$ cat src/rtl/vaga_scan_mux_if.sv
// Handshake/bus bundle for the vaga_scan_mux parking-sensor scanner.
// The master drives the controls and sensors; the slave (scanner) drives the results.
interface vaga_scan_mux_if #(
  parameter int N_CH = 8
);
  localparam int SEL_W = $clog2(N_CH);
  localparam int LIV_W = $clog2(N_CH + 1);

  logic             en;
  logic             hold;
  logic             modo;
  logic [SEL_W-1:0] sel_ext;
  logic [N_CH-1:0]  L;
  logic             W;
  logic [SEL_W-1:0] cont;
  logic             valid;
  logic             sweep_done;
  logic [LIV_W-1:0] livres;

  modport master (
    output en, hold, modo, sel_ext, L,
    input  W, cont, valid, sweep_done, livres
  );

  modport slave (
    input  en, hold, modo, sel_ext, L,
    output W, cont, valid, sweep_done, livres
  );
endinterface

$ cat src/rtl/vaga_scan_mux.sv
// N-channel parking sensor scanner: auto sweep with dwell + free count, or manual mux.
// Optional macro SYNC2_EN inserts a 2-flop synchronizer on the sensor inputs.
module vaga_scan_mux #(
  parameter int N_CH  = 8,
  parameter int DWELL = 4
) (
  input logic            clk,
  input logic            rst,
  vaga_scan_mux_if.slave bus
);
  localparam int SEL_W = $clog2(N_CH);
  localparam int LIV_W = $clog2(N_CH + 1);
  localparam int DC_W  = (DWELL > 1) ? $clog2(DWELL) : 1;

  localparam logic [1:0] S_IDLE    = 2'd0;
  localparam logic [1:0] S_DWELL   = 2'd1;
  localparam logic [1:0] S_AMOSTRA = 2'd2;
  localparam logic [1:0] S_MANUAL  = 2'd3;

  localparam logic [SEL_W-1:0] LAST_CH = SEL_W'(N_CH - 1);
  localparam logic [DC_W-1:0]  DC_LAST = DC_W'(DWELL - 1);
  localparam logic [LIV_W-1:0] N_CH_L  = LIV_W'(N_CH);

  logic [N_CH-1:0] l_s;

`ifdef SYNC2_EN
  logic [N_CH-1:0] l_m1_q;
  logic [N_CH-1:0] l_m2_q;

  // two-flop synchronizer in front of every sensor use
  always_ff @(posedge clk or posedge rst) begin
    if (rst) begin
      l_m1_q <= '0;
      l_m2_q <= '0;
    end else begin
      l_m1_q <= bus.L;
      l_m2_q <= l_m1_q;
    end
  end

  assign l_s = l_m2_q;
`else
  assign l_s = bus.L;
`endif

  logic [1:0]       state_q, state_d;
  logic [DC_W-1:0]  dcnt_q, dcnt_d;
  logic [SEL_W-1:0] cont_q, cont_d;
  logic [N_CH-1:0]  acc_q, acc_d;
  logic             w_q, w_d;
  logic             valid_q, valid_d;
  logic             done_q, done_d;
  logic [LIV_W-1:0] livres_q, livres_d;

  logic [N_CH-1:0]  acc_new;
  logic             cur_bit;
  logic             man_bit;
  logic [LIV_W-1:0] ones;
  logic [LIV_W-1:0] free_cnt;

  // sample the current channel, fold it into the sweep and count free spaces
  always_comb begin
    acc_new = acc_q;
    cur_bit = 1'b0;
    man_bit = 1'b0;
    for (int i = 0; i < N_CH; i++) begin
      if (cont_q == SEL_W'(i)) begin
        acc_new[i] = l_s[i];
        cur_bit    = l_s[i];
      end
      if (bus.sel_ext == SEL_W'(i)) begin
        man_bit = l_s[i];
      end
    end
    ones = '0;
    for (int i = 0; i < N_CH; i++) begin
      ones = ones + LIV_W'(acc_new[i]);
    end
    free_cnt = N_CH_L - ones;
  end

  // next state: modo beats en, en beats hold
  always_comb begin
    state_d  = state_q;
    dcnt_d   = dcnt_q;
    cont_d   = cont_q;
    acc_d    = acc_q;
    w_d      = w_q;
    valid_d  = 1'b0;
    done_d   = 1'b0;
    livres_d = livres_q;
    if (bus.modo) begin
      state_d = S_MANUAL;
      dcnt_d  = '0;
      acc_d   = '0;
      cont_d  = bus.sel_ext;
      w_d     = man_bit;
    end else if (state_q == S_MANUAL) begin
      state_d = S_IDLE;
      dcnt_d  = '0;
      cont_d  = '0;
    end else if (!bus.en) begin
      state_d = S_IDLE;
      dcnt_d  = '0;
      cont_d  = '0;
      acc_d   = '0;
    end else if (!bus.hold) begin
      unique case (1'b1)
        (state_q == S_IDLE): begin
          state_d = S_DWELL;
          dcnt_d  = '0;
          cont_d  = '0;
        end
        (state_q == S_DWELL): begin
          if (dcnt_q == DC_LAST) begin
            state_d = S_AMOSTRA;
          end else begin
            dcnt_d = dcnt_q + 1'b1;
          end
        end
        (state_q == S_AMOSTRA): begin
          state_d = S_DWELL;
          dcnt_d  = '0;
          w_d     = cur_bit;
          valid_d = 1'b1;
          if (cont_q == LAST_CH) begin
            livres_d = free_cnt;
            done_d   = 1'b1;
            cont_d   = '0;
            acc_d    = '0;
          end else begin
            acc_d  = acc_new;
            cont_d = cont_q + 1'b1;
          end
        end
        default: begin
          state_d = S_IDLE;
        end
      endcase
    end
  end

  // state and output registers
  always_ff @(posedge clk or posedge rst) begin
    if (rst) begin
      state_q  <= S_IDLE;
      dcnt_q   <= '0;
      cont_q   <= '0;
      acc_q    <= '0;
      w_q      <= 1'b0;
      valid_q  <= 1'b0;
      done_q   <= 1'b0;
      livres_q <= '0;
    end else begin
      state_q  <= state_d;
      dcnt_q   <= dcnt_d;
      cont_q   <= cont_d;
      acc_q    <= acc_d;
      w_q      <= w_d;
      valid_q  <= valid_d;
      done_q   <= done_d;
      livres_q <= livres_d;
    end
  end

  assign bus.W          = w_q;
  assign bus.cont       = cont_q;
  assign bus.valid      = valid_q;
  assign bus.sweep_done = done_q;
  assign bus.livres     = livres_q;
endmodule

$ cat src/flat_wrapper.sv
// flat-port wrapper written by rule: the top's interface ports become plain ports
module vaga_scan_mux_flat 
#(
  parameter int N_CH  = 8,
  parameter int DWELL = 4
)
  (clk, rst, bus_en, bus_hold, bus_modo, bus_sel_ext, bus_L, bus_W, bus_cont, bus_valid, bus_sweep_done, bus_livres);
  vaga_scan_mux_if #(.N_CH(N_CH)) bus_i ();
  input logic clk;
  input logic rst;
  input wire logic [$bits(bus_i.en)-1:0] bus_en;
  input wire logic [$bits(bus_i.hold)-1:0] bus_hold;
  input wire logic [$bits(bus_i.modo)-1:0] bus_modo;
  input wire logic [$bits(bus_i.sel_ext)-1:0] bus_sel_ext;
  input wire logic [$bits(bus_i.L)-1:0] bus_L;
  output wire logic [$bits(bus_i.W)-1:0] bus_W;
  output wire logic [$bits(bus_i.cont)-1:0] bus_cont;
  output wire logic [$bits(bus_i.valid)-1:0] bus_valid;
  output wire logic [$bits(bus_i.sweep_done)-1:0] bus_sweep_done;
  output wire logic [$bits(bus_i.livres)-1:0] bus_livres;
  assign bus_i.en = bus_en;
  assign bus_i.hold = bus_hold;
  assign bus_i.modo = bus_modo;
  assign bus_i.sel_ext = bus_sel_ext;
  assign bus_i.L = bus_L;
  assign bus_W = bus_i.W;
  assign bus_cont = bus_i.cont;
  assign bus_valid = bus_i.valid;
  assign bus_sweep_done = bus_i.sweep_done;
  assign bus_livres = bus_i.livres;
  vaga_scan_mux #(.N_CH(N_CH), .DWELL(DWELL)) u_core (.clk(clk), .rst(rst), .bus(bus_i));
endmodule
$ cat config.mk
export PLATFORM = ihp-sg13g2
export DESIGN_NAME = vaga_scan_mux_flat
export DESIGN_NICKNAME = d
export VERILOG_FILES = /design/src/rtl/vaga_scan_mux_if.sv /design/src/rtl/vaga_scan_mux.sv /design/src/flat_wrapper.sv
export SDC_FILE = /design/constraint.sdc
export NUM_CORES = 1
export LEC_CHECK = 0
export BUFFER_PORTS_ARGS = -buffer_cell sg13g2_buf_2
export CORE_MARGIN = 20
export CORE_UTILIZATION = 45
export CTS_BUF_LIST = sg13g2_buf_4 sg13g2_buf_8
export CTS_CLUSTER_SIZE = 8
export DETAILED_ROUTE_END_ITERATION = 12
export GPL_TIMING_DRIVEN = 0
export HOLD_SLACK_MARGIN = 0.06
export PLACE_DENSITY = 0.65
export SKIP_CTS_REPAIR_TIMING = 1
export SLEW_MARGIN = 25
export SYNTH_ARGS = -nofsm -noshare
export SYNTH_HDL_FRONTEND = slang
export SYNTH_SLANG_ARGS = --single-unit
$ cat constraint.sdc
create_clock -name clk -period 2.1 [get_ports clk]
set_input_delay 0.315 -clock clk [delete_from_list [all_inputs] [get_ports clk]]
set_output_delay 0.315 -clock clk [all_outputs]
set_load 0.01 [all_outputs]
==> results of run 1 <==
## logic make-up after synthesis
group                  after synthesis
AO/OA/AOI/OAI                       59
AND/OR/NAND/NOR                     79
buffers and inverters               24
flip-flops                          22
XOR/XNOR                             9
multiplexers                        12
## state kept, by name, summed over array words and instances (netlist names)
name                   cells
u_core.bus.livres          4
u_core.state_q             2
u_core.bus.W               1
u_core.bus.sweep_done      1
u_core.bus.cont            3
u_core.dcnt_q              2
u_core.bus.valid           1
u_core.acc_q               8
## synthesized netlist by cell type
cell	n
a21o_1	9
a21oi_1	9
a221oi_1	9
a22oi_1	17
and2_1	7
and3_1	2
buf_1	2
buf_16	2
buf_2	1
buf_4	1
buf_8	1
dfrbpq_1	22
inv_1	16
inv_2	1
mux2_1	6
mux2_2	4
mux4_1	2
nand2_1	17
nand2b_1	9
nand3_1	7
nand3b_1	3
nor2_1	17
nor2_2	1
nor2b_1	5
nor3_1	6
o21ai_1	15
or2_1	3
or2_2	1
or3_2	1
xnor2_1	6
xor2_1	3
## final cells by class
type                            instances  area, sq um
Buffer                                  7        152.4
Clock buffer                            5        72.58
Clock inverter                          2        10.89
Fill cell                             391         3046
Inverter                               17        94.35
Multi-Input combinational cell        159         1725
Sequential cell                        22         1081
Timing Repair Buffer                   39        332.0
## stage by stage
step                      setup WS (ps)  std cells  setup TNS (ps)  power [mW]  hold slack [ps]
after global placement            203.8        230               0      0.7645            267.6
final                             110.5        251               0      0.9562            274.9
after detailed placement         -17.68        240          -17.68      0.7722            267.7
after global routing              2.985        251               0       1.000            288.0
after CTS                        -30.74        247          -30.74      0.9598            280.2
after floorplan                   396.3        205               0      0.7191            254.5
## how the worst min path moves through the flow
stage / from / end / slack (ps) / cells past startpoint
4_1_cts: u_core.acc_q[7]$_DFFE_PP0P_ / u_core.acc_q[7]$_DFFE_PP0P_ / 280 / 1
6_report: u_core.acc_q[7]$_DFFE_PP0P_ / u_core.acc_q[7]$_DFFE_PP0P_ / 270 / 1
3_3_place_gp: u_core.acc_q[7]$_DFFE_PP0P_ / u_core.acc_q[7]$_DFFE_PP0P_ / 270 / 1
3_5_place_dp: u_core.acc_q[7]$_DFFE_PP0P_ / u_core.acc_q[7]$_DFFE_PP0P_ / 270 / 1
2_1_floorplan: u_core.acc_q[7]$_DFFE_PP0P_ / u_core.acc_q[7]$_DFFE_PP0P_ / 250 / 1
5_1_grt: u_core.acc_q[7]$_DFFE_PP0P_ / u_core.acc_q[7]$_DFFE_PP0P_ / 290 / 1
## per-layer routing
metal	GRT usage	vias to the layer above
Metal3	0.09519	35
Metal5	0	-
Metal1	-	838
Metal2	0.1412	705
Metal4	0	0
## worst register-to-register path, stage delays in order, from the launching register on
cell	delay [ps]
dfrbpq_2	240
buf_16	90
buf_2	120
nand3b_1	120
mux2_2	210
a221oi_1	100
buf_1	90
or3_2	180
a221oi_1	160
nor3_1	80
a221oi_1	220
xor2_1	160
mux2_1	100
## power groups by stage
stage | clock network (mW) | logic, mW | registers (mW)
after global placement | 0 | 0.169 | 0.596
after global routing | 0.214 | 0.199 | 0.588
after floorplan | 0 | 0.123 | 0.596
final | 0.187 | 0.181 | 0.588
after detailed placement | 0 | 0.178 | 0.594
after CTS | 0.194 | 0.179 | 0.586
==> results.txt, run 1 <==
Status -> finished clean
Main combinational cell family by area after synthesis -> simple AND/OR/NAND/NOR gates
Ys Warns -> 1
FF-to-FF path depth -> 12
Root Driver -> buf_4
RR Endpoint -> u_core.bus.livres[2]$_DFFE_PP0P_
Routed WL -> 5.834 mm
Leading cell types in the layout, fill and taps excluded -> buf_2, dfrbpq_1, inv_1
#FFs+latches synth -> 22
First-pass GRT wire length -> 9.468 mm
Crit path capture type -> register
Worst R2R Start -> u_core.bus.cont[1]$_DFFE_PP0P_
Via density -> 6.287
Rel. slew slack -> 0.7960
Crit path time final -> 1990 ps
Netlist Area Pre-Place -> 0.003050 sq mm
Number of antenna-violating nets in the routed design -> 0
Max cap viols -> 0
Utilization after layout -> 0.5324
DP Area -> 0.003349 sq mm
Fraction of layout cells with a size suffix above 1 -> 0.1873
DR top layer -> Metal4
Sequential area share after synthesis -> 0.3534
Leakage power -> 206.4 nW
H-tree depth -> 2
Layout Skew -> 2.993 ps
Max Clk Rate -> 502.6 MHz
Port bufs -> 25
Syn Area/Cell -> 14.88 sq um
Final Hold Viols -> 0
Switch share -> 0.2068
Remaining Overflow, GRT -> 0
Design area -> 0.003469 sq mm
Worst-margin pin slew -> 511.4 ps
Flop-to-flop setup slack -> 110 ps
Most common cell on crit path -> a221oi_1
DRC -> 0
Antenna violations before repair -> 0
Clk slew on worst S/H paths -> 40 ps
Diodes inserted -> 0
CP endpoint -> u_core.bus.livres[2]$_DFFE_PP0P_
Placement Rows -> 21
Delay-heaviest family, CP -> compound AO/OA/AOI/OAI gates
Final worst-path cycle share -> 0.9474
Largest net degree at the start of global routing -> 9
Area leader, netlist -> dfrbpq_1
Clk network pwr share -> 0.196
CTS tree -> built
Sequential share of power -> 0.614
Setup violations, final -> 0
Die X -> 122.3 um
Starting density of the core -> 0.4681
Mean routed wirelength per cell -> 23.24 um
Logic pwr share -> 0.190
Crit start category -> register
XOR/XNOR Fraction of Synth Area -> 0.04284
First-pass detailed-route iteration total -> 4
GRT Util Overall -> 0.05776
Die area -> 0.01496 sq mm
Compound-Gate Fraction of Synth Area -> 0.2122
Total CTS buffers -> 5
Total number of cells along the worst setup path -> 12
Buffers plus inverters on the worst setup path -> 3
Die Y -> 122.3 um
Simple-gate area share of the yosys netlist -> 0.2237
Netlist cell types -> 31
Slew Viols, Final -> 0
Kind of critical path -> reg2reg
Max-fanout violation count -> 0
Switching power -> 0.1977 mW
GPL Wtd Cong -> 0.4912
Mux cell area share after synthesis -> 0.08687
Area grow syn2layout -> 13.74%
Critical Path Source -> u_core.bus.cont[1]$_DFFE_PP0P_
Commonest non-fill, non-tap cell in the layout -> buf_2
CP max FO -> 8
Worst endpoint required time -> 2180 ps
DP Wirelength -> 4.706 mm
Cell chain of the critical path -> buf_16 > buf_2 > nand3b_1 > mux2_2 > a221oi_1 > buf_1 > or3_2 > a221oi_1 > nor3_1 > a221oi_1 > xor2_1 > mux2_1
CTS Sinks -> 22
Dominant cells by area after synthesis -> dfrbpq_1, a22oi_1, o21ai_1
# Taps -> 0
Maximum clock insertion buffer count -> 2
CORE AREA -> 0.006516 sq mm
Initial DRC count -> 68
Post-Synthesis Net Count -> 221
Wire length on Metal3 -> 2.687 mm
Slowest stage delay, CP -> 240 ps
Via count -> 1578
Peak supply drop -> 0.001990 V
DR WL Metal4 -> 122 um
Hold Path Class -> reg2reg
Slowest stage cell, crit path -> dfrbpq_2
Share of the synthesized area in the top cell type -> 0.3534
Final Net Count -> 267
Power Internal -> 0.7583 mW
PwrDens -> 275.6 mW/mm^2
WL Metal2 -> 3.024 mm
Unrepaired setup endpoints after global routing -> false
Boundary Pins -> 26
Worst EP arrival -> 2070 ps
Clock Latency Late Sink -> 190 ps
Number of global-route vias before repair -> 1615
Post-Synthesis Cells -> 205
No activity file was read; power rests on OpenSTA's default activity.
==> run 2: changes to the inputs <==
--- a/config.mk
+++ b/config.mk
@@ -13,7 +13,8 @@
 export DETAILED_ROUTE_END_ITERATION = 12
 export GPL_TIMING_DRIVEN = 0
 export HOLD_SLACK_MARGIN = 0.06
-export PLACE_DENSITY = 0.65
+export MAX_ROUTING_LAYER = Metal4
+export PLACE_DENSITY = 0.68
 export SKIP_CTS_REPAIR_TIMING = 1
 export SLEW_MARGIN = 25
 export SYNTH_ARGS = -nofsm -noshare
==> constraint.sdc (replaced) <==
create_clock -name clk -period 1.8 [get_ports clk]
set_input_delay 0.27 -clock clk [delete_from_list [all_inputs] [get_ports clk]]
set_output_delay 0.27 -clock clk [all_outputs]
set_load 0.01 [all_outputs]
==> run 2 against run 1 <==
  * The flow now finishes with violations (setup timing)
  * Register-to-register slack got worse by 230 ps
  * Sequential power rose by 16%
  * Flip-flop and latch count did not move
  * Clock skew rose by 2.2 ps
  * Global-route usage rose by 2.2 points
  * First-iteration DRC count rose by 37%
  * Critical path type unchanged
  * Via count rose by 6.8%
  * Largest cell class unchanged
  * Design area rose by 5.3%
  * Critical endpoint unchanged
  * Fmax rose by 3.7%
  * Wire length rose by 7.9%
  * Die area did not move
  * Clock-buffer cell count did not move
==> results.txt, run 2 (synthesized netlist as in run 1, its figures left out) <==
Rel. slew slack -> 0.7870 (-0.009010)
Total CTS buffers -> 5 (unchanged)
Clk network pwr share -> 0.190 (-0.006)
Remaining Overflow, GRT -> 0 (unchanged)
Fin cells -> 266 (+6.0%)
Crit start category -> register
Most common cell on crit path -> a221oi_1
WHS Path Cells -> 2 (+1)
Maximum clock insertion buffer count -> 2 (unchanged)
Logic pwr share -> 0.207 (+0.017)
Final Hold Viols -> 0 (unchanged)
Port bufs -> 25 (unchanged)
GRT Util Overall -> 0.07948 (+0.02172)
Mean routed wirelength per cell -> 23.67 um (+1.8%)
Via count -> 1685 (+6.8%)
DP Wirelength -> 4.730 mm (+0.52%)
Number of antenna-violating nets in the routed design -> 0 (unchanged)
Final Net Count -> 282 (+5.6%)
Worst EP arrival -> 1990 ps (-80 ps)
Pre-CTS setup slack -> -317.8 ps (-300.1 ps)
Register area -> 0.001081 sq mm (unchanged)
Area of the multi-input gates -> 0.001740 sq mm (+0.84%)
Commonest non-fill, non-tap cell in the layout -> buf_2
First-pass GRT wire length -> 9.396 mm (-0.76%)
Root Driver -> buf_4
Power Internal -> 0.9014 mW (+19%)
Initial DRC count -> 93 (+37%)
Switch share -> 0.2062 (-0.0005416)
Max cap viols -> 0 (unchanged)
Unrepaired setup endpoints after global routing -> true
Worst-margin pin slew -> 534.0 ps (+22.59 ps)
Number of global-route vias before repair -> 1619 (+0.25%)
H-tree depth -> 2 (unchanged)
Diodes inserted -> 0 (unchanged)
Slowest stage delay, CP -> 230 ps (about the same)
Switching power -> 0.2342 mW (+18%)
Slowest stage cell, crit path -> dfrbpq_2
Clk slew on worst S/H paths -> 40 ps (about the same)
Die X -> 122.3 um (unchanged)
Fraction of layout cells with a size suffix above 1 -> 0.2068 (+0.01952)
# fillers -> 373 (-4.6%)
Worst endpoint required time -> 1870 ps (-310 ps)
Clock Latency Late Sink -> 190 ps (about the same)
Total number of cells along the worst setup path -> 11 (-1)
Reg with most FFs -> u_core.acc_q
Peak supply drop -> 0.002404 V (+21%)
Boundary Pins -> 26 (unchanged)
CP max FO -> 6 (-2)
Placement Rows -> 21 (unchanged)
CTS Sinks -> 22 (unchanged)
# Taps -> 0 (unchanged)
Max Clk Rate -> 521.3 MHz (+3.7%)
PwrDens -> 311.0 mW/mm^2 (+13%)
Largest register FFs -> 8 (unchanged)
Antenna violations before repair -> 0 (unchanged)
Area grow syn2layout -> 19.75%
Final worst slack -> -118.3 ps (-228.8 ps)
Cell chain of the critical path -> buf_16 > buf_1 > nand3b_1 > mux2_2 > a221oi_1 > o21ai_1 > a221oi_1 > nor3_2 > a221oi_1 > xor2_1 > mux2_1
Kind of critical path -> reg2reg
GPL Wtd Cong -> 0.6358 (+29%)
Hold Path Class -> in2reg
FF-to-FF path depth -> 11 (-1)
Leading cell types in the layout, fill and taps excluded -> buf_2, buf_1, dfrbpq_1, inv_1
Final worst-path cycle share -> 1.066 (+0.1183)
Max-fanout violation count -> 0 (unchanged)
Starting density of the core -> 0.4681 (unchanged)
CTS tree -> built
Sequential share of power -> 0.603 (-0.011)
Via density -> 6.335 (+0.76%)
Slew Viols, Final -> 0 (unchanged)
DRC -> 0 (unchanged)
Layout Skew -> 5.234 ps (+2.241 ps)
Die area -> 0.01496 sq mm (unchanged)
Setup TNS -> -188.7 ps (-188.7 ps)
Utilization after layout -> 0.5606 (+0.02813)
Leakage power -> 199.1 nW (-3.5%)
Delay-heaviest family, CP -> compound AO/OA/AOI/OAI gates
First-pass detailed-route iteration total -> 4 (unchanged)
Die Y -> 122.3 um (unchanged)
Routed WL -> 6.295 mm (+7.9%)
Setup violations, final -> 2 (+2)
Crit path capture type -> register
Overall Power -> 1.136 mW (+19%)
Status -> finished with violations
Crit path time final -> 1918 ps (-71.19 ps)
Violated checks -> setup timing
Buffers plus inverters on the worst setup path -> 2 (-1)
CORE AREA -> 0.006516 sq mm (unchanged)
Largest net degree at the start of global routing -> 9 (unchanged)
Placed cell count -> 241 (+0.42%)
==> run 2: power groups by stage <==
| stage | clock network, mW | logic (mW) | registers [mW] |
|---|---|---|---|
| 2_1_floorplan | 0 | 0.144 | 0.695 |
| 3_3_place_gp | 0 | 0.196 | 0.696 |
| 3_5_place_dp | 0 | 0.208 | 0.694 |
| 4_1_cts | 0.224 | 0.209 | 0.685 |
| 5_1_grt | 0.244 | 0.254 | 0.686 |
| 6_report | 0.216 | 0.235 | 0.685 |
==> run 2: layer usage <==
metal   GRT usage  routed length [um]  vias up
Metal2     0.1366                3165      769
Metal3    0.09642                2892       47
Metal4          0                 238        0
Metal1          -                   -      869
Metal5          -                   0        -
==> run 2: area by class of cell <==
class,instances,share of cell area
inverter,17,0.02583
timing repair buffer,54,0.1371
multi-input combinational,159,0.4764
buffer,7,0.04173
clock inverter,2,0.002981
sequential,22,0.2961
clock buffer,5,0.01987
==> run 2: path summary, 6_finish.rpt <==
path                                           startpoint                          endpoint  slack [ps]
max                        u_core.bus.cont[2]$_DFFE_PP0P_  u_core.bus.livres[2]$_DFFE_PP0P_        -120
min                                              bus_hold        u_core.bus.valid$_DFF_PP0_         270
max reg2reg                u_core.bus.cont[2]$_DFFE_PP0P_  u_core.bus.livres[2]$_DFFE_PP0P_        -120
min reg2reg                   u_core.acc_q[7]$_DFFE_PP0P_       u_core.acc_q[7]$_DFFE_PP0P_         280
max in group asynchronous                             rst    u_core.bus.cont[1]$_DFFE_PP0P_        1050
min in group asynchronous                             rst       u_core.acc_q[6]$_DFFE_PP0P_         420
==> run 2: stage by stage <==
stage | hold WS [ps] | area (sq um)
final | 273.4 | 3652
after detailed placement | 266.5 | 3357
after global placement | 269.4 | 3277
after global routing | 276.0 | 3652
after floorplan | 254.5 | 3050
after CTS | 270.4 | 3440
